### config.mk
export PLATFORM = ihp-sg13g2
export DESIGN_NAME = change_return_controller
export DESIGN_NICKNAME = d
export VERILOG_FILES = /design/src/rtl/vending_pkg.sv /design/src/rtl/coin_tube_counter.sv /design/src/rtl/change_return_controller.sv
export SDC_FILE = /design/constraint.sdc
export NUM_CORES = 1
export LEC_CHECK = 0
export BUFFER_PORTS_ARGS = -buffer_cell sg13g2_buf_2
export CORE_ASPECT_RATIO = 1.1
export CORE_UTILIZATION = 35
export CTS_BUF_LIST = sg13g2_buf_4 sg13g2_buf_8
export CTS_CLUSTER_DIAMETER = 200
export DETAILED_ROUTE_END_ITERATION = 8
export PLACE_DENSITY = 0.61
export SLEW_MARGIN = 20
export SYNTH_ARGS = -nofsm -noshare
export SYNTH_HDL_FRONTEND = slang
export SYNTH_SLANG_ARGS = --single-unit
### constraint.sdc
create_clock -name clk -period 4.8 [get_ports clk]
set_clock_uncertainty 0.15 [all_clocks]
set_input_delay 0.96 -clock clk [delete_from_list [all_inputs] [get_ports clk]]
set_output_delay 0.96 -clock clk [all_outputs]
set_load 0.01 [all_outputs]
### src/rtl/vending_pkg.sv
// Shared vending-machine constants: coin values, coin-select encoding and payout FSM states.
package vending_pkg;

    // Coin values in 10c units
    localparam logic [4:0] COIN_10 = 5'd1;
    localparam logic [4:0] COIN_20 = 5'd2;
    localparam logic [4:0] COIN_50 = 5'd5;

    // Coin-select encoding, shared with the vending_machine coin input
    localparam logic [1:0] SEL_10 = 2'b00;
    localparam logic [1:0] SEL_20 = 2'b01;
    localparam logic [1:0] SEL_50 = 2'b10;

    localparam logic [2:0] IDLE   = 3'd0;
    localparam logic [2:0] SELECT = 3'd1;
    localparam logic [2:0] PULSE  = 3'd2;
    localparam logic [2:0] GAP    = 3'd3;
    localparam logic [2:0] DONE   = 3'd4;

    typedef enum logic [2:0] {
        StIdle   = IDLE,
        StSelect = SELECT,
        StPulse  = PULSE,
        StGap    = GAP,
        StDone   = DONE
    } state_e;

endpackage

### src/rtl/coin_tube_counter.sv
// 4-bit saturating coin inventory counter with one-coin refill and dispense per cycle.
module coin_tube_counter #(
    parameter int unsigned TubeMax  = 15,
    parameter int unsigned TubeInit = 8
) (
    input  logic       clk_i,
    input  logic       reset_i,
    input  logic       inc_i,
    input  logic       dec_i,
    output logic [3:0] cnt_o
);

    localparam logic [3:0] MaxVal  = 4'(TubeMax);
    localparam logic [3:0] InitVal = 4'(TubeInit);

    logic [3:0] cnt_q;
    logic [3:0] cnt_d;

    // A refill and a dispense in the same cycle cancel out
    always_comb begin
        cnt_d = cnt_q;
        if (inc_i && !dec_i && (cnt_q < MaxVal)) begin
            cnt_d = cnt_q + 4'd1;
        end else if (dec_i && !inc_i && (cnt_q != 4'd0)) begin
            cnt_d = cnt_q - 4'd1;
        end
    end

    always_ff @(posedge clk_i) begin
        if (reset_i) begin
            cnt_q <= InitVal;
        end else begin
            cnt_q <= cnt_d;
        end
    end

    assign cnt_o = cnt_q;

endmodule

### src/rtl/change_return_controller.sv
// Pays out a change amount as timed one-hot ejector pulses, greedily from 50c/20c/10c tubes.
module change_return_controller
    import vending_pkg::*;
#(
    parameter int unsigned PULSE_CYCLES = 3,
    parameter int unsigned GAP_CYCLES   = 2,
    parameter int unsigned TUBE_MAX     = 15,
    parameter int unsigned TUBE_INIT    = 8
) (
    input  logic       clk,
    input  logic       reset,
    input  logic       req_valid,
    input  logic [4:0] req_amount,
    output logic       req_ready,
    output logic       eject_10,
    output logic       eject_20,
    output logic       eject_50,
    output logic       busy,
    output logic       done,
    output logic [4:0] shortfall,
    input  logic       refill_10,
    input  logic       refill_20,
    input  logic       refill_50,
    output logic [3:0] cnt_10,
    output logic [3:0] cnt_20,
    output logic [3:0] cnt_50
);

    localparam logic [3:0] PulseLoad = 4'(PULSE_CYCLES - 1);
    localparam logic [3:0] GapLoad   = 4'(GAP_CYCLES - 1);

    state_e     state_q;
    logic [4:0] remaining_q;
    logic [3:0] timer_q;

    logic       pick;
    logic [1:0] pick_sel;
    logic [4:0] pick_val;
    logic       dec_10;
    logic       dec_20;
    logic       dec_50;

    // Greedy coin choice from the live tube counts
    always_comb begin
        pick     = 1'b0;
        pick_sel = SEL_10;
        pick_val = 5'd0;
        if ((remaining_q >= COIN_50) && (cnt_50 != 4'd0)) begin
            pick     = 1'b1;
            pick_sel = SEL_50;
            pick_val = COIN_50;
        end else if ((remaining_q >= COIN_20) && (cnt_20 != 4'd0)) begin
            pick     = 1'b1;
            pick_sel = SEL_20;
            pick_val = COIN_20;
        end else if ((remaining_q >= COIN_10) && (cnt_10 != 4'd0)) begin
            pick     = 1'b1;
            pick_sel = SEL_10;
            pick_val = COIN_10;
        end
    end

    always_comb begin
        dec_10 = (state_q == StSelect) && pick && (pick_sel == SEL_10);
        dec_20 = (state_q == StSelect) && pick && (pick_sel == SEL_20);
        dec_50 = (state_q == StSelect) && pick && (pick_sel == SEL_50);
    end

    always_ff @(posedge clk) begin
        if (reset) begin
            state_q     <= StIdle;
            remaining_q <= 5'd0;
            timer_q     <= 4'd0;
            req_ready   <= 1'b1;
            busy        <= 1'b0;
            done        <= 1'b0;
            shortfall   <= 5'd0;
            eject_10    <= 1'b0;
            eject_20    <= 1'b0;
            eject_50    <= 1'b0;
        end else begin
            done <= 1'b0;
            unique case (state_q)
                StIdle: begin
                    if (req_valid) begin
                        remaining_q <= req_amount;
                        shortfall   <= 5'd0;
                        req_ready   <= 1'b0;
                        busy        <= 1'b1;
                        state_q     <= StSelect;
                    end
                end
                StSelect: begin
                    if (pick) begin
                        remaining_q <= remaining_q - pick_val;
                        eject_10    <= (pick_sel == SEL_10);
                        eject_20    <= (pick_sel == SEL_20);
                        eject_50    <= (pick_sel == SEL_50);
                        timer_q     <= PulseLoad;
                        state_q     <= StPulse;
                    end else begin
                        done      <= 1'b1;
                        shortfall <= remaining_q;
                        state_q   <= StDone;
                    end
                end
                StPulse: begin
                    if (timer_q == 4'd0) begin
                        eject_10 <= 1'b0;
                        eject_20 <= 1'b0;
                        eject_50 <= 1'b0;
                        timer_q  <= GapLoad;
                        state_q  <= StGap;
                    end else begin
                        timer_q <= timer_q - 4'd1;
                    end
                end
                StGap: begin
                    if (timer_q == 4'd0) begin
                        state_q <= StSelect;
                    end else begin
                        timer_q <= timer_q - 4'd1;
                    end
                end
                StDone: begin
                    req_ready <= 1'b1;
                    busy      <= 1'b0;
                    state_q   <= StIdle;
                end
                default: begin
                    req_ready <= 1'b1;
                    busy      <= 1'b0;
                    eject_10  <= 1'b0;
                    eject_20  <= 1'b0;
                    eject_50  <= 1'b0;
                    state_q   <= StIdle;
                end
            endcase
        end
    end

    coin_tube_counter #(
        .TubeMax (TUBE_MAX),
        .TubeInit(TUBE_INIT)
    ) u_tube_10 (
        .clk_i  (clk),
        .reset_i(reset),
        .inc_i  (refill_10),
        .dec_i  (dec_10),
        .cnt_o  (cnt_10)
    );

    coin_tube_counter #(
        .TubeMax (TUBE_MAX),
        .TubeInit(TUBE_INIT)
    ) u_tube_20 (
        .clk_i  (clk),
        .reset_i(reset),
        .inc_i  (refill_20),
        .dec_i  (dec_20),
        .cnt_o  (cnt_20)
    );

    coin_tube_counter #(
        .TubeMax (TUBE_MAX),
        .TubeInit(TUBE_INIT)
    ) u_tube_50 (
        .clk_i  (clk),
        .reset_i(reset),
        .inc_i  (refill_50),
        .dec_i  (dec_50),
        .cnt_o  (cnt_50)
    );

endmodule

### ihp-sg13g2_excerpts/config.mk
# Some lines of ihp-sg13g2/config.mk
# The design's config.mk overrides what is set with ?=.
export DONT_USE_CELLS += \
sg13g2_lgcp_1 \
sg13g2_sighold \
sg13g2_slgcp_1 \
sg13g2_dfrbp_2
export IO_PLACER_V ?= Metal2
export IO_PLACER_H ?= Metal3
export MIN_ROUTING_LAYER    ?= Metal2
export MAX_ROUTING_LAYER    ?= Metal5
### ihp-sg13g2_excerpts/tech.lef
# Some lines of ihp-sg13g2/lef/sg13g2_tech.lef
LAYER Metal2
  TYPE ROUTING ;
  DIRECTION VERTICAL ;
  PITCH 0.48 ;
  WIDTH 0.20 ;
END Metal2
LAYER Metal3
  TYPE ROUTING ;
  DIRECTION HORIZONTAL ;
  PITCH 0.42 ;
  WIDTH 0.20 ;
END Metal3
LAYER Metal4
  TYPE ROUTING ;
  DIRECTION VERTICAL ;
  PITCH 0.48 ;
  WIDTH 0.20 ;
END Metal4
LAYER Metal5
  TYPE ROUTING ;
  DIRECTION HORIZONTAL ;
  PITCH 0.42 ;
  WIDTH 0.20 ;
END Metal5
# Some lines of ihp-sg13g2/lef/sg13g2_stdcell.lef
SITE CoreSite
  CLASS CORE ;
  SIZE 0.48 BY 3.78 ;
END CoreSite
### ihp-sg13g2_excerpts/setRC.tcl
# Some lines of ihp-sg13g2/setRC.tcl
# Resistance in kohm and capacitance in pF, per um of wire. Final timing uses extracted values instead.
set_layer_rc -layer Metal2 -resistance 2.53519E-03 -capacitance 1.69121E-04
set_layer_rc -layer Metal3 -resistance 1.54329E-03 -capacitance 1.82832E-04
set_layer_rc -layer Metal4 -resistance 6.31424E-04 -capacitance 1.66454E-04
set_layer_rc -layer Metal5 -resistance 6.84051E-04 -capacitance 8.57431E-05
set_wire_rc -signal -resistance 2.07259E-03 -capacitance 1.73072E-04
set_wire_rc -clock -resistance 2.48603E-03 -capacitance 1.44812E-04
### ihp-sg13g2_excerpts/cells.lib
/* Parts of the Liberty data used for synthesis and timing (excerpt, values as in the source). It
   holds, for a selection of cell families, the type with the most total area after synthesis of the
   first run. Some cells of the worst setup path after synthesis of the first run are included. Some
   of that path's arcs have their delay table, with only the index points near the path's slews and
   loads. Where several tables fit an arc's edges, the slowest sets its delay; tables that set no
   delay on this path are left out. The other tables are samples, cut to their first index points.
   Everything else is left out. */
/* ihp-sg13g2/lib/sg13g2_stdcell_typ_1p20V_25C.lib */
library (sg13g2_stdcell_typ_1p20V_25C) {
  delay_model : table_lookup;
  capacitive_load_unit (1,pf);
  leakage_power_unit : "1pW";
  time_unit : "1ns";
  voltage_unit : "1V";
  input_threshold_pct_fall : 50;
  input_threshold_pct_rise : 50;
  nom_temperature : 25;
  nom_voltage : 1.2;
  output_threshold_pct_fall : 50;
  output_threshold_pct_rise : 50;
  slew_lower_threshold_pct_fall : 20;
  slew_lower_threshold_pct_rise : 20;
  slew_upper_threshold_pct_fall : 80;
  slew_upper_threshold_pct_rise : 80;
  operating_conditions (sg13g2_stdcell_typ_1p20V_25C) {
    process : 1;
    temperature : 25;
    voltage : 1.2;
  }
  power_lut_template (POWER_7x7ds1) {
    variable_1 : input_transition_time;
    variable_2 : total_output_net_capacitance;
  }
  lu_table_template (TIMING_DELAY_7x7ds1) {
    variable_1 : input_net_transition;
    variable_2 : total_output_net_capacitance;
  }
  power_lut_template (passive_POWER_7x1ds1) {
    variable_1 : input_transition_time;
  }
  cell (sg13g2_a21oi_1) {
    area : 9.072;
    cell_leakage_power : 114.477;
    pin (Y) {
      direction : "output";
      function : "!((A1*A2)+B1)";
      internal_power () {
        related_pin : "B1";
        rise_power (POWER_7x7ds1) {
          index_1 ("0.0186, 0.0966, 0.174");
          index_2 ("0.001, 0.0234, 0.039");
          values ( \
            "0.00220478, 0.00264468, 0.0026041", \
            "0.00214634, 0.00240001, 0.00244723", \
            "0.00229774, 0.00232475, 0.00238325" \
          );
        }
      }
    }
    pin (A1) {
      direction : "input";
      capacitance : 0.00301392;
    }
    pin (A2) {
      direction : "input";
      capacitance : 0.00304949;
    }
    pin (B1) {
      direction : "input";
      capacitance : 0.00287829;
    }
  }
  cell (sg13g2_a22oi_1) {
    area : 10.8486;
    pin (Y) {
      direction : "output";
      function : "!((A1*A2)+(B1*B2))";
      timing () {
        related_pin : "A2";
        timing_sense : negative_unate;
        timing_type : combinational;
        when : "(A1 * B1)";
        cell_fall (TIMING_DELAY_7x7ds1) {
          index_1 ("0.174, 0.3294");
          index_2 ("0.001, 0.0234, 0.039");
          values ( \
            "0.0991092, 0.213344, 0.280313", \
            "0.128457, 0.267354, 0.341973" \
          );
        }
      }
    }
    pin (A1) {
      direction : "input";
      capacitance : 0.00310361;
    }
    pin (A2) {
      direction : "input";
      capacitance : 0.00309569;
    }
    pin (B1) {
      direction : "input";
      capacitance : 0.00303787;
    }
    pin (B2) {
      direction : "input";
      capacitance : 0.00301539;
    }
  }
  cell (sg13g2_dfrbpq_1) {
    area : 48.9888;
    cell_leakage_power : 510.516;
    pin (Q) {
      direction : "output";
      function : "IQ";
    }
    pin (CLK) {
      direction : "input";
      capacitance : 0.00276968;
      internal_power () {
        rise_power (passive_POWER_7x1ds1) {
          index_1 ("0.0186, 0.0966");
          values ( \
            "0.0110468, 0.0106605" \
          );
        }
      }
    }
    pin (D) {
      direction : "input";
      capacitance : 0.00141962;
    }
    pin (RESET_B) {
      direction : "input";
      capacitance : 0.00508666;
    }
    ff (IQ,IQN) {
      clear : "RESET_B'";
      clocked_on : "CLK";
      next_state : "D";
    }
  }
  cell (sg13g2_nor2_1) {
    area : 7.2576;
    cell_leakage_power : 82.9235;
    pin (Y) {
      direction : "output";
      function : "!(A+B)";
      timing () {
        related_pin : "B";
        timing_sense : negative_unate;
        timing_type : combinational;
        cell_rise (TIMING_DELAY_7x7ds1) {
          index_1 ("0.0186, 0.0966");
          index_2 ("0.001, 0.0234");
          values ( \
            "0.0354437, 0.167884", \
            "0.0583183, 0.203188" \
          );
        }
      }
    }
    pin (A) {
      direction : "input";
      capacitance : 0.00304068;
    }
    pin (B) {
      direction : "input";
      capacitance : 0.00291906;
    }
  }
  cell (sg13g2_nor4_1) {
    area : 10.8864;
    pin (Y) {
      direction : "output";
      function : "!(A+B+C+D)";
      timing () {
        related_pin : "A";
        timing_sense : negative_unate;
        timing_type : combinational;
        cell_rise (TIMING_DELAY_7x7ds1) {
          index_1 ("0.0186, 0.0966");
          index_2 ("0.001, 0.0234");
          values ( \
            "0.11587, 0.382602", \
            "0.141161, 0.408673" \
          );
        }
      }
    }
    pin (A) {
      direction : "input";
      capacitance : 0.00298675;
    }
    pin (B) {
      direction : "input";
      capacitance : 0.003003;
    }
    pin (C) {
      direction : "input";
      capacitance : 0.00297233;
    }
    pin (D) {
      direction : "input";
      capacitance : 0.00283259;
    }
  }
  cell (sg13g2_xor2_1) {
    area : 14.5152;
    pin (X) {
      direction : "output";
      function : "(A^B)";
      timing () {
        related_pin : "B";
        timing_sense : positive_unate;
        timing_type : combinational;
        when : "!A";
        cell_fall (TIMING_DELAY_7x7ds1) {
          index_1 ("0.0186, 0.0966");
          index_2 ("0.001, 0.0234");
          values ( \
            "0.0809645, 0.141876", \
            "0.112178, 0.174534" \
          );
        }
      }
    }
    pin (A) {
      direction : "input";
      capacitance : 0.00574527;
    }
    pin (B) {
      direction : "input";
      capacitance : 0.00513561;
    }
  }
}
After elaboration in Yosys (flattened, before gate mapping)
Cells that the tools add are included.
{"block": "totals", "reg_bits": 35, "output_inout_bits": 23, "word_cells": 128, "in_bits": 11}
{"block": "classes", "reduce_logical": 45, "n_eq_ne": 12, "magnitude_cmp": 6, "addsub": 8, "mux": 41, "bitwise_logic": 3}
{"op": "4-bit two-way mux", "count": 9}
{"op": "5-bit two-way mux", "count": 4}
{"op": "5-bit case mux with 2 select lines", "count": 2}
{"op": "1-bit logical AND", "count": 19}
{"op": "4-bit by 1-bit subtractor with 4-bit output, second input constant", "count": 4}
{"op": "3-bit two-way mux", "count": 5}
{"op": "3-bit AND reduction", "count": 5}
{"op": "4-bit by 1-bit adder with 4-bit output, second input constant", "count": 3}
{"op": "4-bit less-than comparator, second input constant", "count": 3}
{"op": "1-bit two-way mux", "count": 12}
{"op": "2-bit inequality test, second input constant", "count": 6}
{"op": "3-bit case mux with 4 select lines", "count": 1}
{"op": "4-bit case mux with 3 select lines", "count": 1}
{"op": "4-bit nonzero test", "count": 3}
{"op": "1-bit case mux with 3 select lines", "count": 3}
{"op": "2-bit nonzero test", "count": 4}
{"op": "3-bit by 2-bit == test with 1-bit output, second input constant", "count": 2}
{"op": "1-bit zero test", "count": 6}
{"op": "3-bit OR reduction", "count": 2}
{"op": "5-bit by 1-bit >= comparator with 1-bit output, second input constant", "count": 1}
{"op": "5-bit by 2-bit >= comparator with 1-bit output, second input constant", "count": 1}
{"op": "5-bit by 3-bit >= comparator with 1-bit output, second input constant", "count": 1}
{"op": "5-bit subtractor", "count": 1}
{"op": "4-bit zero test", "count": 1}
{"op": "other kinds (12)", "count": 16}

Depth between registers and ports, before layout
Gate-level depths: netlist of the first run.
{"block": "depth", "depth_word": 11, "ltp_mapped": 8}

By module
From an unflattened synthesis of the first run, not the netlist that was laid out.
{"block": "unflattened", "hier_cells": 309, "hier_area_um2": 4425.1}
{"module": "change_return_controller", "cells_each": 182, "seq_area_each_um2": 1126.7, "n_inst": 1, "area_per_inst_um2": 2681.6}
{"module": "coin_tube_counter (u_tube_10 ...)", "cells_each": 43, "seq_area_each_um2": 196.0, "n_inst": 2, "area_per_inst_um2": 604.2}
{"module": "coin_tube_counter (u_tube_50)", "cells_each": 41, "seq_area_each_um2": 196.0, "n_inst": 1, "area_per_inst_um2": 535.2}

Least setup slack after synthesis of the first run
OpenSTA, ideal clock, no wires.
{"block": "synth_path", "kind": "input-to-reg", "from": "input port refill_20", "to": "register u_tube_20.cnt_q[1] (netlist: u_tube_20.cnt_o[1])", "setup_ns": 0.122, "arrival_time_ns": 1.558, "n_path_buf": 0, "cell_stages": 4, "required_ns": 4.528, "path_slack_ns": 2.970, "path_cell_list": "nor4_1 -> a22oi_1 -> xor2_1 -> nor2_1"}
{"block": "synth_between", "elab_chain_cells": 4}
{"item": "start, declared", "line_no": "change_return_controller.sv:22", "source": "input logic refill_20,"}
{"item": "1-bit zero test", "line_no": "coin_tube_counter.sv:24", "source": "end else if (dec_i && !inc_i && (cnt_q != 4'd0)) begin"}
{"item": "1-bit logical AND (2 in series)", "line_no": "coin_tube_counter.sv:24"}
{"item": "2-bit nonzero test (no line)"}
{"item": "end signal, assigned", "line_no": "coin_tube_counter.sv:31", "source": "cnt_q <= InitVal;"}
{"item": "end signal, assigned", "line_no": "coin_tube_counter.sv:33", "source": "cnt_q <= cnt_d;"}
{"item": "end, declared", "line_no": "coin_tube_counter.sv:16", "source": "logic [3:0] cnt_q;"}
Parallel ways exist; a longest one is shown, timed or not.
A chain may end at the register's enable or synchronous reset.

Worst setup path after layout of the first run
{"block": "layout_path", "from": "register u_tube_50.cnt_q[0] (netlist: u_tube_50.cnt_o[0])", "to": "register remaining_q[2]"}
{"block": "layout_between", "elab_chain_cells": 6}
{"item": "start, declared", "line_no": "coin_tube_counter.sv:16"}
{"item": "start signal, assigned", "line_no": "coin_tube_counter.sv:31"}
{"item": "start signal, assigned", "line_no": "coin_tube_counter.sv:33"}
{"item": "4-bit nonzero test *", "line_no": "change_return_controller.sv:48", "source": "if ((remaining_q >= COIN_50) && (cnt_50 != 4'd0)) begin"}
{"item": "1-bit logical AND *", "line_no": "change_return_controller.sv:48"}
{"item": "3-bit two-way mux", "line_no": "change_return_controller.sv:48"}
{"item": "5-bit subtractor", "line_no": "change_return_controller.sv:95", "source": "remaining_q <= remaining_q - pick_val;"}
{"item": "5-bit two-way mux", "line_no": "change_return_controller.sv:94", "source": "if (pick) begin"}
{"item": "5-bit case mux with 2 select lines", "line_no": "change_return_controller.sv:83", "source": "unique case (state_q)"}
{"item": "end signal, assigned", "line_no": "change_return_controller.sv:86", "source": "remaining_q <= req_amount;"}
{"item": "end signal, assigned", "line_no": "change_return_controller.sv:95"}
{"item": "end, declared", "line_no": "change_return_controller.sv:33", "source": "logic [4:0] remaining_q;"}
Mark *: on every way between the ends. The rest lies on a longest branch, timed or not. The select of a mux whose other input is x is not followed.

The excerpt's cells in the synthesized netlist of the first run
{"cell": "dfrbpq_1", "count": 35, "total_area_um2": 1714.6}
{"cell": "a21oi_1", "count": 29, "total_area_um2": 263.1}
{"cell": "nor2_1", "count": 28, "total_area_um2": 203.2}
{"cell": "a22oi_1", "count": 11, "total_area_um2": 119.3}
{"cell": "nor4_1", "count": 7, "total_area_um2": 76.2}
{"cell": "xor2_1", "count": 2, "total_area_um2": 29.0}
{"cell": "types not in the excerpt (28)", "count": 173, "total_area_um2": 1685.6}
{"cell": "all cells", "count": 285, "total_area_um2": 4091.1}

Worst setup path after synthesis of the first run, arc by arc
OpenSTA, ideal clock, no wires.
{"block": "synth_path_start", "kind": "input-to-reg", "input_arrival_ns": 0.9600}
{"cell": "nor4_1", "arc": "A to Y", "edges": "fall to rise", "input_slew_ns": 0.0000, "load_cap_pF": 0.0155, "arc_delay_ns": 0.2822, "out_arrival_ns": 1.2422}
{"cell": "a22oi_1", "arc": "A2 to Y", "edges": "rise to fall", "input_slew_ns": 0.3175, "load_cap_pF": 0.0050, "arc_delay_ns": 0.1510, "out_arrival_ns": 1.3932}
{"cell": "xor2_1", "arc": "B to X", "edges": "fall to fall", "input_slew_ns": 0.0928, "load_cap_pF": 0.0028, "arc_delay_ns": 0.1158, "out_arrival_ns": 1.5090}
{"cell": "nor2_1", "arc": "B to Y", "edges": "fall to rise", "input_slew_ns": 0.0546, "load_cap_pF": 0.0014, "arc_delay_ns": 0.0485, "out_arrival_ns": 1.5575}
{"block": "synth_capture", "arrival_time_ns": 1.5575, "required_ns": 4.5278, "path_slack_ns": 2.9703}

==> results.txt, run 1 <==
The internal power contribution came out at 731 uW. The clock passes through at most 2 buffers. Relative to the synthesized area, the layout overhead comes to 16.9%. STA classifies the critical path startpoint as a register. The number of antenna diodes came out at 0.

The startpoint identified for the worst register-to-register timing path is u_tube_50.cnt_o[0]. The areal power density over the cells came out at 241 nW/um^2. For this design the total switching power over the nets is 423 uW. In the final timing run, aggregate negative setup slack is 0 ns. The share of layout cells above drive strength 1 came out at 13.0%. The post-DP HPWL is 6.57 mm. The routed layout has 2226 vias.

The clock buffer count from CTS is 9. The post-placement worst setup slack is roughly 2.8 ns. The clock-pin transition on the worst setup and hold timing paths is 0.04 ns. Across the VDD grid, the largest voltage drop is roughly 0.0017 V. The final routed wirelength across all metal layers is 8.47 mm. The number of max-fanout violations in the final report is 0. The clock insertion delay at the later pin of the skew report came out at ~0.24 ns.

The maximum fanout count along the critical path is 7. The combinational share of power is about two fifths. The maximum clock rate came out at 529 MHz. Synthesis produced a netlist whose cell count is 285.

Of the total power, the share spent switching nets is 36.6%. TritonCTS built the clock tree. Post-CTS repair changed the size of 0 cells. The number of ports placed on the die boundary is 34. STA puts the critical path data required time at 4.77 ns.

The detailed-routing iteration count for the pre-antenna-repair pass is 4. The critical path is of the register to register type. Data arrives at the worst endpoint at ~1.9 ns. Setup violations remaining at the end of the flow were counted as 0. The sequential area share after synthesis came out at 41.9%. The level count of the clock H-tree came out at 3. At the pin with the least slew margin, the transition time is between 0.3 and 0.4 ns. The placer congestion estimate came out at around 0.46.

The tap cell count is 0. Global routing consumed, over all layers together, slightly above 6% of the routing resources. The core region is 11300 sq um. The number of post-CTS setup repair buffers is 0. Entering global routing, the biggest net connects 9 pins. The number of vias per cell is 6.03.

The number of nets still failing antenna checks after routing came out at 0. The count of final hold-check violations is 0. The cell area that synthesis handed to floorplanning was between 4000 and 5000 sq um. The total of max-cap violations is 0. The worst hold slack came out at ~0.14 ns. The TritonCTS sink count came out at 35.

The cell count of the worst reg-to-reg path is 7. The post-route fraction of the period consumed by the critical path came out at 39.4%. For this run, design rule violations remaining after detail routing come to 0. In this run, post-CTS hold repair placed 0 buffers.

The least setup slack across all paths after layout is 2.91 ns. The worst hold path terminates at shortfall[1]. The initial antenna violation count came out at 0. The multi-input logic area came out at between 2000 and 2500 sq um. The leakage power is 0.414 uW.

The average footprint of a synthesized cell came out at 14.4 sq um. The final global-route overflow total came out at 0. The most critical setup path has its startpoint at u_tube_50.cnt_o[0].

The floorplan step defined a die boundary enclosing roughly 20000 sq um. The slack of the worst reg-to-reg path is ~2.9 ns. Buffers placed on the I/O ports in this run total 33. The startpoint identified for the worst hold timing path is shortfall[1]. The worst slew slack as a fraction of its limit came out at 84.4%. The number of max-slew violations in the final report came to 0.

The flow ran to the end, and the final reports show no timing, DRC or antenna violations. The fraction of power consumed by the clock network is around an eighth. The detailed router's first-iteration violation count came out at between 100 and 150. The initial standard-cell utilization of the core came out at about 36%.

The chip height is 148 um. The distinct cell type count of the synthesized netlist is 34. Clock tree synthesis selected as its root buffer the cell buf_4. STA classifies the critical path endpoint as a register. The via count of the first global-routing pass is 2198. After layout, the minimum clock period comes to between 1.5 and 2 ns. The min-delay analysis places its worst path in the category register to register.

The reg-to-reg endpoint is remaining_q[2]. The final design utilization came out at ~42%. The horizontal die dimension came out at 138 um. The synthesis warning total came out at 1. In the final layout, flip-flops and latches occupy 1710 sq um. Counting the fill cells in the layout gives about 750. For this run, the post-layout net count is 377. The cell count after placement came out at between 300 and 400. The wire length of the first global-routing pass is 13.7 mm.

After the flow finishes, the layout carries non-filler instances totaling 369. Setup repair after global routing left no endpoint under its margin. The number of flip-flops and latches in the synthesized netlist is 35. The worst hold path passes through 2 cells. After detailed routing, the average wire length per cell comes to between 20 and 25 um. The sequential fraction of design power came out at between 40% and 50%. The site row count came out at 29.
-- worst max-delay path by stage --
stage / slack [ns] / endpoint
finish: 2.91 / remaining_q[2]
global route: 2.79 / remaining_q[2]
CTS: 2.94 / cnt_20[1]
detailed placement: 2.78 / u_tube_20.cnt_o[1]
global placement: 2.82 / u_tube_20.cnt_o[1]
floorplan: 2.97 / u_tube_20.cnt_o[1]
-- cells in the mapped netlist --
cell type  count  area share (%)
inv_1         19             2.5
nor3_1        11             2.4
dfrbpq_1      35              42
nor4_1         7             1.9
buf_2          2            0.44
or2_1          7             1.6
nand3b_1       4             1.2
nand2b_1       4            0.89
nand4_1       11             2.9
mux2_1         1            0.44
tiehi          1            0.18
or4_1          5             1.8
a21oi_1       29             6.4
xor2_1         2            0.71
or3_1          1            0.31
buf_4          2            0.71
and3_1         4             1.2
buf_1          8             1.4
nor2_1        28             5.0
xnor2_1        1            0.35
nor3_2         1            0.40
and2_1         9             2.0
buf_8          1            0.58
a21oi_2        1            0.35
a21o_1         6             1.9
and4_1         2            0.71
nand3_1       17             3.8
a221oi_1       6             2.1
o21ai_1       22             4.9
nor4_2         3             1.6
a22oi_1       11             2.9
nand2_1       20             3.5
nor2b_1        3            0.67
nor2_2         1            0.27
-- cells in the final DEF, fill, tap and decap left out, drive strengths merged, types with 2 or more instances in the layout --
| cell type | n |
|---|---|
| a21o | 6 |
| a21oi | 30 |
| a221oi | 6 |
| a22oi | 11 |
| and2 | 9 |
| and3 | 4 |
| and4 | 2 |
| buf | 58 |
| dfrbpq | 35 |
| inv | 24 |
| nand2 | 20 |
| nand2b | 4 |
| nand3 | 17 |
| nand3b | 4 |
| nand4 | 11 |
| nor2 | 29 |
| nor2b | 3 |
| nor3 | 12 |
| nor4 | 10 |
| o21ai | 22 |
| or2 | 7 |
| or4 | 5 |
| tiehi | 35 |
| xor2 | 2 |
-- layer usage --
layer	vias to the layer above	track usage, %	routed length, um
Metal1	1186	-	-
Metal2	981	17.3	4920
Metal3	59	8.26	3220
Metal4	0	0	339
Metal5	-	0	0
-- cell type report --
cell class                      count  area share (%)
Multi-Input combinational cell    217            44.7
Sequential cell                    35            35.8
Timing Repair Buffer               49            8.69
Tie cell                           35            5.31
Clock buffer                        9            2.73
Inverter                           19            2.16
Clock inverter                      5           0.569
-- cell families (layout without fill, tap and decap cells) --
family | count (synthesis) | in the layout | share of synthesized area [%]
AOI/OAI and AO/OA | 75 | 75 | 18.6
DFF | 35 | 35 | 41.9
other | 1 | 35 | 0.177
and+or+nand+nor | 138 | 138 | 32.2
xor gates and xnor gates | 3 | 3 | 1.06
muxes | 1 | 1 | 0.444
buffers and inverters | 32 | 82 | 5.68
-- sequential cells by signal (all words and copies together) (netlist names) --
register and cells:
done 1, eject_20 1, u_tube_20.cnt_o 4, req_ready 1, timer_q 4, state_q 3
u_tube_10.cnt_o 4, u_tube_50.cnt_o 4, shortfall 5, remaining_q 5, busy 1, eject_50 1
eject_10 1
-- power by group through the flow --
stage / combinational, uW / clock [uW] / sequential (uW)
6_report: 471 / 146 / 538
3_3_place_gp: 461 / 0 / 541
2_1_floorplan: 352 / 0 / 535
3_5_place_dp: 468 / 0 / 543
5_1_grt: 533 / 166 / 546
4_1_cts: 470 / 153 / 538
-- worst max-delay path: stages (launching register included) --
cell      delay [ns]
dfrbpq_1        0.24
nor4_2          0.37
o21ai_1         0.26
a221oi_1        0.31
nor2_2          0.13
buf_1           0.15
nor3_1          0.09
nand3b_1        0.09
-- per-stage QoR --
step	area, sq um	total power, uW
after floorplan	4340	887
after global placement	4620	1000
after detailed placement	4620	1010
after CTS	4780	1160
after global routing	4780	1240
final	4780	1150
No activity file was read; power rests on OpenSTA's default activity.
==> run 2: changes to the inputs <==
--- a/config.mk
+++ b/config.mk
@@ -5,13 +5,14 @@
 export SDC_FILE = /design/constraint.sdc
 export NUM_CORES = 1
 export LEC_CHECK = 0
+export ABC_AREA = 1
 export BUFFER_PORTS_ARGS = -buffer_cell sg13g2_buf_2
 export CORE_ASPECT_RATIO = 1.1
 export CORE_UTILIZATION = 35
 export CTS_BUF_LIST = sg13g2_buf_4 sg13g2_buf_8
 export CTS_CLUSTER_DIAMETER = 200
 export DETAILED_ROUTE_END_ITERATION = 8
-export PLACE_DENSITY = 0.61
+export PLACE_DENSITY = 0.64
 export SLEW_MARGIN = 20
 export SYNTH_ARGS = -nofsm -noshare
 export SYNTH_HDL_FRONTEND = slang
==> constraint.sdc (replaced) <==
create_clock -name clk -period 1.5 [get_ports clk]
set_clock_uncertainty 0.15 [all_clocks]
set_input_delay 0.3 -clock clk [delete_from_list [all_inputs] [get_ports clk]]
set_output_delay 0.3 -clock clk [all_outputs]
set_load 0.01 [all_outputs]
==> run 2 against run 1 <==
  * Hold slack worse by 0.056 ns
  * Largest power group is now combinational logic
  * First-iteration DRC count grew 11%
  * Worst setup slack got worse by 2.9 ns
  * Synthesized cell count did not move
  * Sequential power rose to 3.4 times the previous value
  * Critical path type unchanged
  * Global-route usage decreased by 0.81 points
  * Final cell count increased by 12%
  * Sequential share of layout area fell by 1.5 points
==> results.txt, run 2 <==
The run finished with clean final reports. The area after detailed placement came out at 4610 sq um (-0.31%). The clock-pin transition on the worst setup and hold timing paths is 0.04 ns (about the same). In this run the critical register-to-register path is launched from remaining_q[4]. The count of port buffers added during placement is 33 (unchanged).

The worst hold slack is 0.0880 ns (-0.0561 ns). TritonCTS built the clock tree. The distinct cell type count of the synthesized netlist came out at 29 (-15%). Setup repair after global routing could not meet its margin everywhere. Yosys attributes the largest share of cell area to dfrbpq_1, a21oi_1, nand2_1. The post-route standard cell area excluding fillers came out at 5010 sq um (+4.8%). The synthesis warning total is 1 (unchanged). The sequential area share after synthesis is 44.4% (+2.5 points). The root buffer cell is buf_4. The post-route fraction of the period consumed by the critical path came out at 99.9% (+61 points). The library cells used most frequently in the layout, excluding fill and tap cells, are buf_1, buf_2, tiehi. The share of layout cells above drive strength 1 is 24.0% (+11 points). The most repeated cell in the gate-level netlist after synthesis is nand2_1. The clock insertion delay at the later pin of the skew report is 0.22 ns (-0.02 ns). The net total in the final layout came to 420 (+11%). The number of ports placed on the die boundary is 34 (unchanged). The area of the mapped netlist is 3860 sq um (-5.7%). The horizontal die dimension is 135 um (-2.2%). The clock buffer count from CTS came to 9 (unchanged). The initial standard-cell utilization of the core came out at 36.5% (+0.19 points). The share of the synthesized area in the top cell type is 44.4% (+2.5 points).

The total setup violations reported at the end of the flow came out at 0 (unchanged). The number of flip-flops and latches in the synthesized netlist came out at 35 (unchanged). The non-filler instance count after layout came to 412 (+12%). The die footprint was 19600 sq um (-4.3%).

Among cell families on the critical path, the largest total delay comes from simple AND/OR/NAND/NOR gates. The data required time of the critical path is 1.46 ns (-3.31 ns). The placeable core region is 10600 sq um (-6.2%). The number of buffers and inverters on the critical path is 2 (+1). The areal power density over the cells was 905 nW/um^2 (+270%). The average wire length per cell after detail routing is 18.4 um (-20%).

The TritonCTS sink count came out at 35 (unchanged). The total track usage came out at 5.25% (-0.81 points). The number of max-fanout violations in the final report is 0 (unchanged). The most critical setup path has its startpoint at remaining_q[4]. The maximum number of pins on one net before global-route repair is 9 (unchanged). The maximum fanout count along the critical path is 4 (-3). The remaining design rule violation count was 0 (unchanged). The number of antenna diodes is 0 (unchanged). The leakage power came out at 0.362 uW (-13%). The clock period minus worst slack is 1.50 ns (-0.391 ns). On the critical path, the stage with the largest delay is an instance of dfrbpq_2.

The worst setup path is captured at a register. The worst hold path class is input pin to register. The post-DP HPWL came out at 5.70 mm (-13%).

The average footprint of a synthesized cell came to 13.5 sq um (-5.7%). The total power of the final layout is 4540 uW (+290%). The detailed-routing iteration count for the pre-antenna-repair pass is 4 (unchanged). The number of vias per cell came out at 5.29 (-12%).

The worst slew slack as a fraction of its limit is 91.1% (+6.8 points). Sorting the synthesized cells by how often they occur yields nand2_1, nor2_1, a21oi_1, dfrbpq_1, inv_1. The placer congestion estimate is 0.488 (+6.2%). The startpoint type of the worst setup path is a register. dfrbpq_1 takes more of the synthesized area than any other cell.

The via count of the first global-routing pass is 2076 (-5.6%). The maximum buffer depth of the clock tree came to 2 (unchanged). The final routed wirelength across all metal layers came out at 7.60 mm (-10%). The transition time of the tightest slew-check pin came out at 0.222 ns (-0.169 ns). The initial antenna violation count is 0 (unchanged). The maximum resistive drop on vdd is 0.00785 V (+370%). Among all flip-flop cells after synthesis, the most frequent one is dfrbpq_1. The chip height is 145 um (-2.2%). The level count of the clock H-tree is 3 (unchanged). The number of max-slew violations in the final report is 0 (unchanged). The cell count after placement is 380 (+7.0%). The area growth from synthesis to layout is 29.9%.

The wire length of the first global-routing pass was 11.8 mm (-14%). The arrival time at the worst endpoint is 1.45 ns (-0.41 ns). The tap cell count was 0 (unchanged).

The maximum clock rate came out at 667 MHz (+26%). The final global-route overflow total is 0 (unchanged). The total of max-cap violations was 0 (unchanged).

The detailed router's first-iteration violation count is 140 (+11%). The critical hold path startpoint is reset. The largest registers in the layout are remaining_q: 5 flops, shortfall: 5 flops. The biggest cell delay along the critical path came out at 0.19 ns (-0.18 ns). The post-synthesis cell count is 285 (unchanged). The library cell used most frequently in the layout, excluding fill and tap cells, is buf_1. The final design utilization came out at 47.4% (+5.0 points). The count of final hold-check violations is 0 (unchanged).

The total number of vias is 2179 (-2.1%). The critical path class is register to register. Traced cell by cell, the critical path runs through nor2_2, nand2_2, nand3_1, buf_2, nor2_2, inv_2, nand3_1, xor2_1, nand2_1, nand2_2, nand2_2, nand2_1, nand3_1. The site row count is 28 (-3.4%).

The number of nets still failing antenna checks after routing is 0 (unchanged).
==> run 2: changes by cell type after synthesis, sizes merged, moves of 5 or more <==
| cell | previous run | this run |
|---|---|---|
| buf | 13 | 4 |
| nor3 | 12 | 7 |
| or2 | 7 | 0 |
| or4 | 5 | 0 |
| inv | 19 | 33 |
| nand2 | 20 | 53 |
| a221oi | 6 | 1 |
| nor4 | 10 | 3 |
| and2 | 9 | 2 |
| a21oi | 30 | 36 |
| a22oi | 11 | 1 |
| nand4 | 11 | 3 |
| nor2 | 29 | 43 |
==> run 2: per-stage QoR <==
| stage | setup slack [ns] | TNS (ns) |
|---|---|---|
| floorplan | 0.0631 | 0 |
| global placement | 0.0305 | 0 |
| detailed placement | 0.00851 | 0 |
| CTS | 0.00108 | 0 |
| global route | -0.100 | -0.748 |
| finish | 0.00135 | 0 |
==> run 2: worst paths after layout <==
path,slack (ns),endpoint,cells after the start
min,0.09,u_tube_50.cnt_o[2],2
min reg2reg,0.14,shortfall[1],2
max,0.001,u_tube_50.cnt_o[3],13
max reg2reg,0.001,u_tube_50.cnt_o[3],13
==> run 2: worst register-to-register path: stages (launching register included) <==
cell	delay, ns
dfrbpq_2	0.19
nor2_2	0.11
nand2_2	0.09
nand3_1	0.08
buf_2	0.10
nor2_2	0.04
inv_2	0.04
nand3_1	0.12
xor2_1	0.17
nand2_1	0.09
nand2_2	0.05
nand2_2	0.05
nand2_1	0.04
nand3_1	0.06
==> run 2: final cells by class <==
type,count,area (sq um)
multi-input cells,212,2000
clock inverters,5,27.2
tie cells,35,254
flip-flops and latches,35,1720
repair buffers,83,677
inverters,33,205
fillers,675,5550
clock buffers,9,131
==> run 2: power by group <==
group / internal, uW / total (uW) / switching, uW
registers: 1700 / 1820 / 119
logic: 901 / 2260 / 1360
clock network: 229 / 452 / 222
total: 2830 / 4540 / 1700
==> run 2: cells by family after synthesis <==
| kind of cell | count (synthesis) | share of synthesized area [%] |
|---|---|---|
| other cells | 1 | 0.188 |
| xor+xnor | 7 | 2.63 |
| compound gates | 63 | 15.4 |
| flops | 35 | 44.4 |
| simple gates | 142 | 31.5 |
| buf+inv | 37 | 5.88 |
==> run 2: timing repair <==
| action | in CTS | in global routing |
|---|---|---|
| setup buffers | 1 | 17 |
| endpoints found under the setup margin | 1 | 27 |
| pin swaps | 0 | 18 |
| gates cloned | 0 | 0 |
| hold buffers | 0 | 0 |
| gates resized for setup | 0 | 30 |
| hold endpoints to repair | 0 | 0 |
==> run 2: routing by layer <==
| layer | track usage, % | wire length (um) | vias to the layer above |
|---|---|---|---|
| Metal1 | - | - | 1177 |
| Metal2 | 13.0 | 4250 | 936 |
| Metal3 | 8.42 | 3100 | 56 |
| Metal4 | 0 | 237 | 10 |
| Metal5 | 0 | 8 | - |
==> run 3: changes to the inputs <==
--- a/config.mk
+++ b/config.mk
@@ -12,7 +12,7 @@
 export CTS_BUF_LIST = sg13g2_buf_4 sg13g2_buf_8
 export CTS_CLUSTER_DIAMETER = 200
 export DETAILED_ROUTE_END_ITERATION = 8
-export PLACE_DENSITY = 0.64
+export PLACE_DENSITY = 0.62
 export SLEW_MARGIN = 20
 export SYNTH_ARGS = -nofsm -noshare
 export SYNTH_HDL_FRONTEND = slang
==> constraint.sdc (replaced) <==
create_clock -name clk -period 1.7 [get_ports clk]
set_clock_uncertainty 0.15 [all_clocks]
set_input_delay 0.34 -clock clk [delete_from_list [all_inputs] [get_ports clk]]
set_output_delay 0.34 -clock clk [all_outputs]
set_load 0.01 [all_outputs]
==> run 3 against run 2 <==
  * Critical path depth did not move
  * Worst setup slack improved by 0.13 ns
  * Register-to-register slack improved by 0.13 ns
  * Largest cell class unchanged
  * Critical path type unchanged
  * Total power fell by 17%
==> results.txt, run 3 (synthesis results as in run 2) <==
The flow ran to the end, and the final reports show no timing, DRC or antenna violations. The critical path goes through nor2_2, nand2_2, nand3_1, buf_2, nand2_2, nor2_2, inv_2, nand2_1, nor2_1, o21ai_1, buf_1, xnor2_1, a21oi_1. The total of max-cap violations was 0 (unchanged). The slack of the worst reg-to-reg path is 0.13 ns (+0.13 ns). The average wire length per cell after detail routing came out at 18.8 um (+1.8%).

The critical path class is register to register. The data required time of the critical path came to 1.66 ns (+0.20 ns). The total track usage was 5.33% (+0.077 points). The routed length on Metal3 is 3.07 mm (-1.1%). The worst slew slack as a fraction of its limit came to 91.8% (+0.70 points). The number of buffers and inverters on the critical path is 3 (+1). The number of max-slew violations in the final report is 0 (unchanged). The chip height came to 145 um (unchanged). The detailed router's first-iteration violation count is 137 (-2.1%). The Metal2 wire length came out at 4.19 mm (-1.5%). The cell count of the worst reg-to-reg path is 13 (unchanged). The number of max-fanout violations in the final report came out at 0 (unchanged).

The largest registers in the layout are remaining_q: 5 flops, shortfall: 5 flops. In this run the critical register-to-register path is launched from remaining_q[3]. The clock buffer count from CTS is 9 (unchanged). The clock-pin transition on the worst setup and hold timing paths is 0.04 ns (about the same).

The placer congestion estimate came to 0.476 (-2.4%). The biggest cell delay along the critical path came out at 0.21 ns (+0.02 ns). The terminating pin of the worst hold path is shortfall[0].

The arrival time at the worst endpoint came out at 1.53 ns (+0.08 ns). The CTS tree is built. The die footprint came out at 19600 sq um (unchanged). The number of antenna diodes came to 0 (unchanged). The count of final hold-check violations was 0 (unchanged). The share of layout cells above drive strength 1 was 19.0% (-5.0 points). The net total in the final layout is 397 (-5.5%). The sum of negative setup slack came out at 0 ns (unchanged). The clock period minus worst slack is 1.57 ns (+0.0716 ns). The maximum number of pins on one net before global-route repair is 9 (unchanged). The maximum clock rate is 637 MHz (-4.6%). The post-DP HPWL is 5.61 mm (-1.6%). The transition time of the tightest slew-check pin is 0.205 ns (-0.0176 ns). The most common library cell in the layout ignoring fill and taps is nand2_1. The level count of the clock H-tree came to 3 (unchanged). The count of port buffers added during placement came out at 33 (unchanged). The leakage power was 0.378 uW (+4.4%). The wire length of the first global-routing pass came out at 11.7 mm (-0.31%). The total setup violations reported at the end of the flow was 0 (unchanged). The startpoint type of the worst setup path is a register. The critical hold path startpoint is reset. The initial antenna violation count is 0 (unchanged). The areal power density over the cells came out at 789 nW/um^2 (-13%). Compared with the post-synthesis result, the final layout area differs by 22.9%.

The area after detailed placement is 4470 sq um (-3.0%). The reg-to-reg endpoint is u_tube_20.cnt_o[2]. The final routed wirelength across all metal layers came out at 7.30 mm (-3.9%).

The number of nets still failing antenna checks after routing is 0 (unchanged). The detailed-routing iteration count for the pre-antenna-repair pass came out at 4 (unchanged). The post-route fraction of the period consumed by the critical path came out at 92.4% (-7.5 points). The site row count was 28 (unchanged). The top cell types in the final layout, fill and taps aside, are nand2_1, nor2_1, a21oi_1, tiehi, buf_2. The number of vias per cell was 5.11 (-3.4%). The tightest min-delay check is of the input pin to register type.

The root buffer cell is buf_4. The via count of the first global-routing pass is 2063 (-0.63%). The maximum resistive drop on vdd was 0.0122 V (+55%). The number of cells on the worst hold path is 2 (unchanged). The family with the most delay on the worst path is simple AND/OR/NAND/NOR gates. The tap cell count is 0 (unchanged). The final global-route overflow total came to 0 (unchanged).

The remaining design rule violation count came out at 0 (unchanged). The slowest stage of the critical path is the dfrbpq_2 cell. The worst setup path is captured at a register. The TritonCTS sink count came to 35 (unchanged). The clock insertion delay at the later pin of the skew report is 0.23 ns (about the same). The total number of vias was 1988 (-8.8%). The maximum fanout count along the critical path came out at 4 (unchanged). The maximum buffer depth of the clock tree was 2 (unchanged). The initial standard-cell utilization of the core was 36.5% (unchanged). The detailed-routed wire length on Metal4 is 48 um (-80%). The horizontal die dimension was 135 um (unchanged). The placeable core region came out at 10600 sq um (unchanged). The number of ports placed on the die boundary came out at 34 (unchanged). The post-route standard cell area excluding fillers is 4740 sq um (-5.4%).
run 3: how the worst max path moves through the flow:
stage | startpoint | to | slack (ns) | depth (start not counted)
floorplan | u_tube_50.cnt_o[0] | u_tube_20.cnt_o[3] | 0.26 | 12
global placement | remaining_q[4] | u_tube_20.cnt_o[3] | 0.16 | 13
detailed placement | remaining_q[4] | u_tube_20.cnt_o[3] | 0.12 | 12
global route | remaining_q[3] | u_tube_20.cnt_o[3] | -0.007 | 13
CTS | remaining_q[4] | u_tube_20.cnt_o[3] | 0.11 | 12
finish | remaining_q[3] | u_tube_20.cnt_o[2] | 0.13 | 13
run 3: what timing repair did:
| action | 4_1_cts | 5_1_grt |
|---|---|---|
| setup buffers | 0 | 14 |
| endpoints found under the hold margin | 0 | 0 |
| gates resized for setup | 0 | 6 |
| setup endpoints to repair | 0 | 7 |
| hold buffers | 0 | 0 |
run 3: routing by layer:
layer | vias up | share of wire [%] | track usage [%]
Metal2 | 839 | 57 | 13.6
Metal5 | - | 0 | 0
Metal1 | 1137 | - | -
Metal3 | 12 | 42 | 8.24
Metal4 | 0 | 0.66 | 0
run 3: layout make-up:
class / count / area (sq um)
Sequential cell: 35 / 1720
Timing Repair Buffer: 60 / 499
Tie cell: 35 / 254
Clock buffer: 9 / 131
Multi-Input combinational cell: 212 / 1910
Clock inverter: 5 / 27.2
Fill cell: 686 / 5820
Inverter: 33 / 198
run 3: power breakdown:
part	internal (uW)	switching (uW)
sequential	1500	140
clock	203	213
combinational	656	1030
total	2360	1380
run 3: through the flow:
step                      hold WS, ns  cells  power (uW)  util [%]  setup slack (ns)
after CTS                       0.129    375        3690      43.8             0.109
after global placement          0.128    361        3240      42.3             0.160
after detailed placement        0.140    361        3260      42.3             0.120
final                           0.134    389        3750      44.9             0.130
after global routing            0.118    389        4060      44.9          -0.00706
after floorplan                 0.127    319        2810         -             0.263
